### src/rtl/crtc_pkg.sv
`default_nettype none
// ============================================================================
//  Module      : crtc_pkg
//  Description : Shared types and constants for the CRTC timing generator:
//                vertical FSM state encoding, default vsync width and the
//                hsync width decode helper.
//  Revision    : 1.0  initial release
// ============================================================================
package crtc_pkg;

  // Vertical sequencer states: normal character rows, then extra scan lines
  typedef enum logic [0:0] {
    ST_ACTIVE = 1'b0,
    ST_ADJUST = 1'b1
  } vstate_t;

  // Default vertical sync width in scan lines
  localparam int VSYNC_LINES_DEFAULT = 16;

  // R3[3:0] encodes 1..15 directly; a value of 0 selects a 16-character pulse
  function automatic logic [4:0] hsync_len(input logic [3:0] width);
    return (width == 4'd0) ? 5'd16 : {1'b0, width};
  endfunction

endpackage
`default_nettype wire

### src/rtl/crtc_pulse.sv
`default_nettype none
// ============================================================================
//  Module      : crtc_pulse
//  Description : Sync pulse stretcher. A start (sampled on an advance
//                enable) raises the output, which then stays high for
//                'width' advances in total. A start while already active
//                restarts the count.
//  Revision    : 1.0  initial release
// ============================================================================
module crtc_pulse #(
  parameter int CNT_W = 5
) (
  input  logic             clk16,
  input  logic             res_b,
  input  logic             advance,
  input  logic             start,
  input  logic [CNT_W-1:0] width,
  output logic             active
);

  logic [CNT_W-1:0] remain;

  // Load the width on start, then count down once per advance until expired
  always_ff @(posedge clk16 or negedge res_b) begin
    if (!res_b) begin
      active <= 1'b0;
      remain <= '0;
    end else if (advance) begin
      if (start) begin
        active <= 1'b1;
        remain <= width - CNT_W'(1);
      end else if (active) begin
        if (remain == '0) begin
          active <= 1'b0;
        end else begin
          remain <= remain - CNT_W'(1);
        end
      end
    end
  end

endmodule
`default_nettype wire

### src/rtl/crtc_timing.sv
`default_nettype none
// ============================================================================
//  Module      : crtc_timing
//  Description : 6545-style CRT controller timing core. Horizontal character
//                counter, scan-line / row counters with a vertical-adjust
//                phase, memory-address generation and sync pulse timing.
//                All outputs are registered on the character-clock enable and
//                describe the character that was just counted.
//  Revision    : 1.0  initial release
// ============================================================================
module crtc_timing
  import crtc_pkg::*;
#(
  parameter int VSYNC_LINES = VSYNC_LINES_DEFAULT
) (
  input  logic        clk16,
  input  logic        res_b,
  input  logic        char_en,
  input  logic [7:0]  h_total,
  input  logic [7:0]  h_displayed,
  input  logic [7:0]  h_sync_pos,
  input  logic [3:0]  sync_width,
  input  logic [6:0]  v_total,
  input  logic [4:0]  v_adjust,
  input  logic [6:0]  v_displayed,
  input  logic [6:0]  v_sync_pos,
  input  logic [4:0]  max_scan,
  input  logic [13:0] start_addr,
  output logic        hsync,
  output logic        vsync,
  output logic        de,
  output logic [13:0] ma,
  output logic [4:0]  ra
);

  // Counter state
  logic [7:0]  h_cnt;
  logic [4:0]  ra_cnt;
  logic [6:0]  row;
  logic [4:0]  adj_cnt;
  vstate_t     state;
  logic [13:0] ma_row;
  logic        first_char;

  // Next-state values
  logic [7:0]  h_cnt_nxt;
  logic [4:0]  ra_nxt;
  logic [6:0]  row_nxt;
  logic [4:0]  adj_nxt;
  vstate_t     state_nxt;
  logic [13:0] ma_row_nxt;

  logic        eol;
  logic        eor;
  logic        eof;
  logic [13:0] row_base;
  logic        hs_start;
  logic        vs_start;
  logic        de_nxt;
  logic [13:0] ma_nxt;

  // Next-state decode for the horizontal, scan-line, row and frame counters
  always_comb begin
    // Until the first character after reset, the row base comes straight
    // from start_addr so that the very first character is already correct.
    row_base   = first_char ? start_addr : ma_row;
    eol        = (h_cnt >= h_total);
    eor        = eol && (state == ST_ACTIVE) && (ra_cnt >= max_scan);
    eof        = 1'b0;
    h_cnt_nxt  = eol ? 8'd0 : h_cnt + 8'd1;
    ra_nxt     = ra_cnt;
    row_nxt    = row;
    adj_nxt    = adj_cnt;
    state_nxt  = state;
    ma_row_nxt = row_base;

    if (eol) begin
      if (state == ST_ACTIVE) begin
        if (eor) begin
          row_nxt = row + 7'd1;
          ra_nxt  = 5'd0;
          if (row >= v_total) begin
            if (v_adjust != 5'd0) begin
              state_nxt = ST_ADJUST;
              adj_nxt   = 5'd0;
            end else begin
              eof = 1'b1;
            end
          end else begin
            ma_row_nxt = row_base + {6'd0, h_displayed};
          end
        end else begin
          ra_nxt = ra_cnt + 5'd1;
        end
      end else begin
        if (adj_cnt == v_adjust - 5'd1) begin
          eof = 1'b1;
        end else begin
          adj_nxt = adj_cnt + 5'd1;
          ra_nxt  = ra_cnt + 5'd1;
        end
      end
    end

    if (eof) begin
      row_nxt    = 7'd0;
      ra_nxt     = 5'd0;
      ma_row_nxt = start_addr;
      state_nxt  = ST_ACTIVE;
    end

    hs_start = (h_cnt == h_sync_pos);
    vs_start = eol && (state_nxt == ST_ACTIVE) && (row_nxt == v_sync_pos) && (ra_nxt == 5'd0);
    de_nxt   = (h_displayed != 8'd0) && (v_displayed != 7'd0) &&
               (h_cnt < h_displayed) && (row < v_displayed) && (state == ST_ACTIVE);
    ma_nxt   = row_base + {6'd0, h_cnt};
  end

  // Vertical FSM, counters and registered de/ma/ra, advancing on char_en only
  always_ff @(posedge clk16 or negedge res_b) begin
    if (!res_b) begin
      h_cnt      <= 8'd0;
      ra_cnt     <= 5'd0;
      row        <= 7'd0;
      adj_cnt    <= 5'd0;
      state      <= ST_ACTIVE;
      ma_row     <= 14'd0;
      first_char <= 1'b1;
      de         <= 1'b0;
      ma         <= 14'd0;
      ra         <= 5'd0;
    end else if (char_en) begin
      h_cnt      <= h_cnt_nxt;
      ra_cnt     <= ra_nxt;
      row        <= row_nxt;
      adj_cnt    <= adj_nxt;
      state      <= state_nxt;
      ma_row     <= ma_row_nxt;
      first_char <= 1'b0;
      de         <= de_nxt;
      ma         <= ma_nxt;
      ra         <= ra_cnt;
    end
  end

  // Horizontal sync: counted in characters, free to run across end-of-line
  crtc_pulse #(
    .CNT_W (5)
  ) u_hsync (
    .clk16   (clk16),
    .res_b   (res_b),
    .advance (char_en),
    .start   (hs_start),
    .width   (hsync_len(sync_width)),
    .active  (hsync)
  );

  // Vertical sync: counted in scan lines, free to run across end-of-frame
  crtc_pulse #(
    .CNT_W (5)
  ) u_vsync (
    .clk16   (clk16),
    .res_b   (res_b),
    .advance (char_en && eol),
    .start   (vs_start),
    .width   (5'(VSYNC_LINES)),
    .active  (vsync)
  );

endmodule
`default_nettype wire

### config.mk
export PLATFORM = asap7
export DESIGN_NAME = crtc_timing
export DESIGN_NICKNAME = d
export VERILOG_FILES = /design/src/rtl/crtc_pkg.sv /design/src/rtl/crtc_pulse.sv /design/src/rtl/crtc_timing.sv
export SDC_FILE = /design/constraint.sdc
export NUM_CORES = 1
export LEC_CHECK = 0
export BUFFER_PORTS_ARGS = -buffer_cell BUFx2_ASAP7_75t_R
export CORE_MARGIN = 1
export CORE_UTILIZATION = 53
export CORNER = BC
export DETAILED_ROUTE_END_ITERATION = 12
export PLACE_DENSITY = 0.78
export SYNTH_ARGS = -nofsm -noshare
export SYNTH_HDL_FRONTEND = slang
export SYNTH_SLANG_ARGS = --single-unit
### constraint.sdc
# times in ps, capacitances in fF
create_clock -name clk16 -period 454 [get_ports clk16]
set_clock_uncertainty 10 [all_clocks]
set_input_delay 22.7 -clock clk16 [delete_from_list [all_inputs] [get_ports clk16]]
set_output_delay 22.7 -clock clk16 [all_outputs]
set_load 2 [all_outputs]
==> reports/results.txt, run 1 <==
run status -> complete, no violations
Post-CTS Setup Inserts -> 0
die width -> 14.8 um
M3 routed WL -> 941 um
Rel. slew slack -> 53.1%
startpoint types -> flop
M2 wire length -> 644 um
fmax -> 2310 MHz
Netlist Area Pre-Place -> 86.5 um^2
CP most frequent cell -> MAJx2
Setup WS pre-CTS -> 22.7 ps
fill cell count -> 836
Critical-path top delay cell -> DFFASRHQNx1
Setup CP Type -> reg -> reg
WL/cell -> 2.04 um
placed insts -> 883
Clock Sinks -> 73
setup_tns -> 0 ps
DRT Pass-1 Iters -> 4
row cnt -> 47
Global Route Usage Sum -> 10.7%
Port Buffers -> 97
die height -> 14.8 um
Root Driver -> BUFx4
largest net degree at the start of global routing -> 47
Synth Instances -> 651
Async SR Flop Fraction -> 100%
Required @ worst endpoint -> 477 ps
worst path cell trace -> INVx3 -> BUFx3 -> NAND2x1 -> OA21x2 -> FAx1 -> MAJx2 -> MAJx2 -> INVx1 -> MAJx2 -> MAJx2 -> FAx1 -> AND5x1 -> AND3x4 -> XNOR2x2 -> OA211x2 -> AOI21x1
boundary pin count -> 98
core area -> 162 um^2
post-layout min period -> 433 ps
Slew Viols, Final -> 0
number of antenna diodes -> 0
DRT Wirelength -> 1870 um
Initial Utilization -> 53.5%
first-pass GRT wire length -> 2980 um
gr ovfl total -> 0
# hold bufs at CTS -> 20
Unique masters post-synth -> 43
RSZ-0062 raised after global routing -> no
Vias -> 6,628
pwr dens -> 16,500 mW/mm^2
Static Leak -> 58.7 nW
Reg clk slew, reported paths -> 17 ps
Routability Congestion -> 0.575
CTS tree -> done
final std cells w/o fill -> 920
share of the synthesized area in the top cell type -> 32.0%
H-tree depth -> 3
Layout area overhead -> 16.4%
Mean Syn Cell Area -> 0.133 um^2
Post-DP HPWL -> 1430 um
Num CTS Buffers -> 9
Yosys top cell by area -> DFFASRHQNx1
crit path DAT -> 456 ps
worst slew pin tran -> 150 ps
die area -> 218 um^2
hold crit path type -> in -> async
Worst VDD drop -> 3.79 mV
crit share post-route -> 95.4%
M4 WL post-DR -> 194 um
Resize count post-CTS -> 0
Fin. Hold Viols -> 0
Antenna Nets Post-Route -> 0
setup ws final -> 21.0 ps
via/cell ratio -> 7.20
Initial DRC Count -> 129
Seq cells post-synth -> 73
Worst-Skew Late Latency -> 48 ps
DRC -> 0
CP max stage delay -> 53 ps
Reg2Reg Setup Slack -> 21 ps
ys flop type -> DFFASRHQNx1
Max Cap Viol -> 0
CP endpoint kind -> flop
Ys Warns -> 1
Finish-stage setup viols -> 0
CTS max path bufs -> 2
layout cell share with drive strength beyond 1 -> 40.0%
Area contributors post-synth -> DFFASRHQNx1 32%, XNOR2x2 5.9%, NAND2x1 5.6%
nets -> 906
post-synthesis sequential area ratio -> 32.0%
number of global-route vias before repair -> 6,270
CP max FO -> 23
## stage by stage
stage	hold WS, ps	util [%]	power (mW)	area, um^2
2_1_floorplan	-13.1	-	1.35	90.1
3_3_place_gp	28.0	60.1	1.46	97.3
4_1_cts	0.0381	62.2	1.66	101
3_5_place_dp	29.1	60.1	1.47	97.3
6_report	0.688	62.3	1.66	101
5_1_grt	1.16	62.3	1.71	101
## cell type report
class                      instances  area (um^2)  share of cell area, %
multi-input combinational        466         52.6                   52.2
clock inverter                     1       0.0729                 0.0724
timing repair buffer             130         9.64                   9.57
tap                               94         2.74                   2.72
tie                               73         3.19                   3.17
sequential                        73         27.7                   27.5
clock buffer                      14         1.81                   1.79
inverter                          69         3.05                   3.02
## cells by family after synthesis
| group | Yosys count | share of synthesized area [%] |
|---|---|---|
| compound gates | 189 | 24.5 |
| xor+xnor | 49 | 9.08 |
| fa+ha+maj | 37 | 6.28 |
| buf+inv | 111 | 7.36 |
| flops | 73 | 32.0 |
| other cells | 1 | 0.0505 |
| simple gates | 191 | 20.7 |
## where the power goes
part | internal [mW] | switching [mW] | leakage [nW]
clock | 0.100 | 0.0844 | 1.54
combinational | 0.517 | 0.443 | 48.5
sequential | 0.376 | 0.139 | 8.68
## placed cells by master (no fill, tap or decap), types with 4 or more instances in the layout
master / netlist / final
AND2x2: 24 / 24
AND3x1: 17 / 16
AND4x1: 9 / 9
AO21x1: 48 / 48
AO32x1: 5 / 5
AOI21x1: 23 / 23
AOI22x1: 6 / 6
BUFx2: 30 / 120
BUFx3: 10 / 11
BUFx4: 0 / 9
DFFASRHQNx1: 73 / 73
FAx1: 8 / 8
INVx1: 69 / 68
MAJx2: 29 / 29
NAND2x1: 55 / 55
NOR2x1: 24 / 24
NOR3x1: 4 / 4
OA211x2: 17 / 17
OA21x2: 43 / 43
OAI21x1: 25 / 25
OAI22x1: 7 / 7
OR2x2: 9 / 9
OR3x1: 24 / 24
OR4x1: 13 / 13
TIEHIx1: 1 / 73
XNOR2x2: 32 / 32
XOR2x2: 17 / 17
## state kept, by name (all words and copies together) (netlist names), 5 cells and up
name	cells
adj_cnt	5
ra_cnt	5
u_hsync.remain	5
ra	5
row	7
h_cnt	8
ma_row	14
ma	14
u_vsync.remain	5
## layer usage
| metal | vias to the layer above | GRT usage [%] | share of wire, % |
|---|---|---|---|
| M2 | 3615 | 23.3 | 34 |
| M1 | 2489 | - | - |
| M6 | 0 | 0 | 0 |
| M7 | - | 0 | 0 |
| M3 | 433 | 22.1 | 50 |
| M4 | 91 | 2.73 | 10 |
| M5 | 0 | 3.96 | 5.0 |
## synthesized netlist by cell type (all sizes together) (4+ instances only)
cell	number
OR2	9
AO32	5
NAND2	56
FA	8
DFFASRHQN	73
OR3	25
NOR3	4
OR4	14
MAJ	29
XNOR2	32
AND3	17
AND4	9
AOI22	6
AOI21	23
AO21	48
OA21	43
OA211	17
OAI22	7
AND2	25
XOR2	17
NOR2	24
AND5	4
OAI21	25
BUF	42
INV	69
## critical path: cells and delay by family, from the launching register on
kind | cells | cell delay (ps)
fa+ha+maj | 6 | 143
simple gates | 3 | 77
buf+inv | 3 | 55
flops | 1 | 53
compound gates | 3 | 52
xor+xnor | 1 | 25
## final timing paths
check / depth (start not counted) / start / endpoint
setup reg to reg: 16 / first_char / ma_row[12]
min in group clk16: 3 / char_en / h_cnt[2]
hold / removal: 2 / res_b / u_hsync.remain[2]
max in group asynchronous: 3 / res_b / ma[9]
setup / recovery: 16 / first_char / ma_row[12]
hold reg to reg: 1 / ma[10] / ma[10]
No activity file was read; power rests on OpenSTA's default activity.
==> run 2: changes to the inputs <==
CORE_UTILIZATION = 44   (was 53)
PLACE_DENSITY = 0.67   (was 0.78)
==> reports/results.txt, run 2 (synthesis gave the netlist of run 1 again) <==
run status -> complete, no violations
crit share post-route -> 95.8% (+0.40 points)
Finish-stage setup viols -> 0 (unchanged)
setup_tns -> 0 ps (unchanged)
hold crit path type -> in -> async
Worst-Skew Late Latency -> 48 ps (about the same)
Setup CP Type -> reg -> reg
Initial Utilization -> 44.9% (-8.6 points)
fill cell count -> 1,019 (+22%)
nets -> 904 (-0.22%)
Root Driver -> BUFx4
design area -> 101 um^2 (about the same)
worst slew pin tran -> 135 ps (-15.1 ps)
Vias -> 6,565 (-0.95%)
Clock Sinks -> 73 (unchanged)
most frequent cells in the layout -> 120 x BUFx2, 73 x DFFASRHQNx1, 73 x TIEHIx1, 68 x INVx1, 55 x NAND2x1
CP endpoint kind -> flop
Global Route Usage Sum -> 9.01% (-1.7 points)
CTS max path bufs -> 2 (unchanged)
Post-DP HPWL -> 1460 um (+1.9%)
DRT Wirelength -> 1890 um (+0.75%)
Max Cap Viol -> 0 (unchanged)
Reg2Reg Setup Slack -> 19 ps (-2 ps)
Required @ worst endpoint -> 478 ps (about the same)
CTS tree -> done
Largest regs -> ma: 14 flops, ma_row: 14 flops, h_cnt: 8 flops
Port Buffers -> 97 (unchanged)
number of global-route vias before repair -> 6,187 (-1.3%)
Layout area overhead -> 16.4% (about the same)
Num CTS Buffers -> 9 (unchanged)
via/cell ratio -> 7.09 (-1.6%)
Routability Congestion -> 0.591 (+2.9%)
Reg clk slew, reported paths -> 18 ps (about the same)
CP max FO -> 5 (-78%)
largest net degree at the start of global routing -> 44 (-6.4%)
startpoint types -> flop
final std cells w/o fill -> 926 (+0.65%)
Initial DRC Count -> 169 (+31%)
boundary pin count -> 98 (unchanged)
most common cell after layout, fill and taps aside -> BUFx2
Resize count post-CTS -> 0 (unchanged)
H-tree depth -> 3 (unchanged)
Antenna Nets Post-Route -> 0 (unchanged)
post-layout min period -> 435 ps (+1.82 ps)
row cnt -> 51 (+8.5%)
Worst VDD drop -> 3.53 mV (-6.9%)
fmax -> 2300 MHz (-0.42%)
layout cell share with drive strength beyond 1 -> 39.8% (-0.15 points)
cell count of the worst reg-to-reg path -> 17 (+1)
die area -> 257 um^2 (+18%)
Fin. Hold Viols -> 0 (unchanged)
Slew Viols, Final -> 0 (unchanged)
DRC -> 0 (unchanged)
Crit Reg-Reg Endpoint -> ma_row[12]
crit path DAT -> 458 ps (+2 ps)
number of antenna diodes -> 0 (unchanged)
die width -> 16.0 um (+8.4%)
DRT Pass-1 Iters -> 4 (unchanged)
placed inst area -> 97.3 um^2 (about the same)
Final Hold Slack -> 1.78 ps (+1.09 ps)
RSZ-0062 raised after global routing -> no
final core occ -> 52.3% (-10 points)
placed insts -> 889 (+0.68%)
first-pass GRT wire length -> 3030 um (+1.6%)
pwr dens -> 16,400 mW/mm^2 (-0.33%)
gr ovfl total -> 0 (unchanged)
Static Leak -> 58.4 nW (-0.56%)
core area -> 193 um^2 (+19%)
Rel. slew slack -> 57.8% (+4.7 points)
die height -> 16.0 um (+8.4%)
Worst R2R Start -> first_char
WL/cell -> 2.04 um (about the same)
run 2: changes by cell type in the layout (fill, tap and decap cells not counted):
| cell | change |
|---|---|
| BUFx3 | -2 |
| BUFx8 | +1 |
| BUFx12 | -1 |
| INVx4 | +1 |
| INVx3 | -1 |
run 2: how the worst max path moves through the flow:
stage                     slack (ps)        from         end
after floorplan                    1  first_char  ma_row[12]
after global placement            29  first_char  ma_row[12]
after detailed placement          22  first_char  ma_row[12]
after CTS                         18  first_char  ma_row[12]
after global routing               6  first_char  ma_row[12]
final                             19  first_char  ma_row[12]
run 2: what timing repair did:
action	in CTS	in global routing
hold buffers	22	0
setup buffers	0	0
hold endpoints to repair	59	0
run 2: metrics by stage:
step / power (mW) / worst slack, ps
6_report: 1.66 / 19.2
3_5_place_dp: 1.47 / 22.3
2_1_floorplan: 1.35 / 1.35
4_1_cts: 1.66 / 18.4
3_3_place_gp: 1.46 / 28.9
5_1_grt: 1.71 / 5.70
run 2: final cells by class:
type	count	area, um^2	area share (%)
Clock buffer	14	1.75	1.74
Tie cell	73	3.19	3.17
Tap cell	102	2.97	2.95
Timing Repair Buffer	128	9.46	9.39
Inverter	69	3.05	3.02
Clock inverter	1	0.0875	0.0868
Multi-Input combinational cell	466	52.6	52.2
Sequential cell	73	27.7	27.5
run 2: per-layer routing:
metal	GRT usage, %	share of wire (%)	wire, um	vias up
M1	-	-	-	2486
M5	3.06	4.1	78	0
M3	18.2	50	943	362
M2	20.5	38	723	3645
M6	0	0	0	0
M7	0	0	0	-
M4	2.21	7.6	143	72
run 2: critical path: stages (launching register included):
cell and delay, ps:
DFFASRHQNx1 54, INVx3 14, NAND2x1 7, OA21x2 18, NOR2x1 14, FAx1 20
FAx1 33, MAJx2 27, MAJx2 19, INVx1 7, MAJx2 19, MAJx2 21
FAx1 27, AND5x1 42, AND3x4 26, XNOR2x2 25, OA211x2 23, AOI21x1 10
run 2: where the power goes:
| group | total, mW | internal, mW | leakage [nW] | switching, mW |
|---|---|---|---|---|
| combinational | 0.956 | 0.517 | 48.2 | 0.438 |
| sequential | 0.518 | 0.376 | 8.68 | 0.142 |
| clock | 0.182 | 0.0956 | 1.48 | 0.0862 |
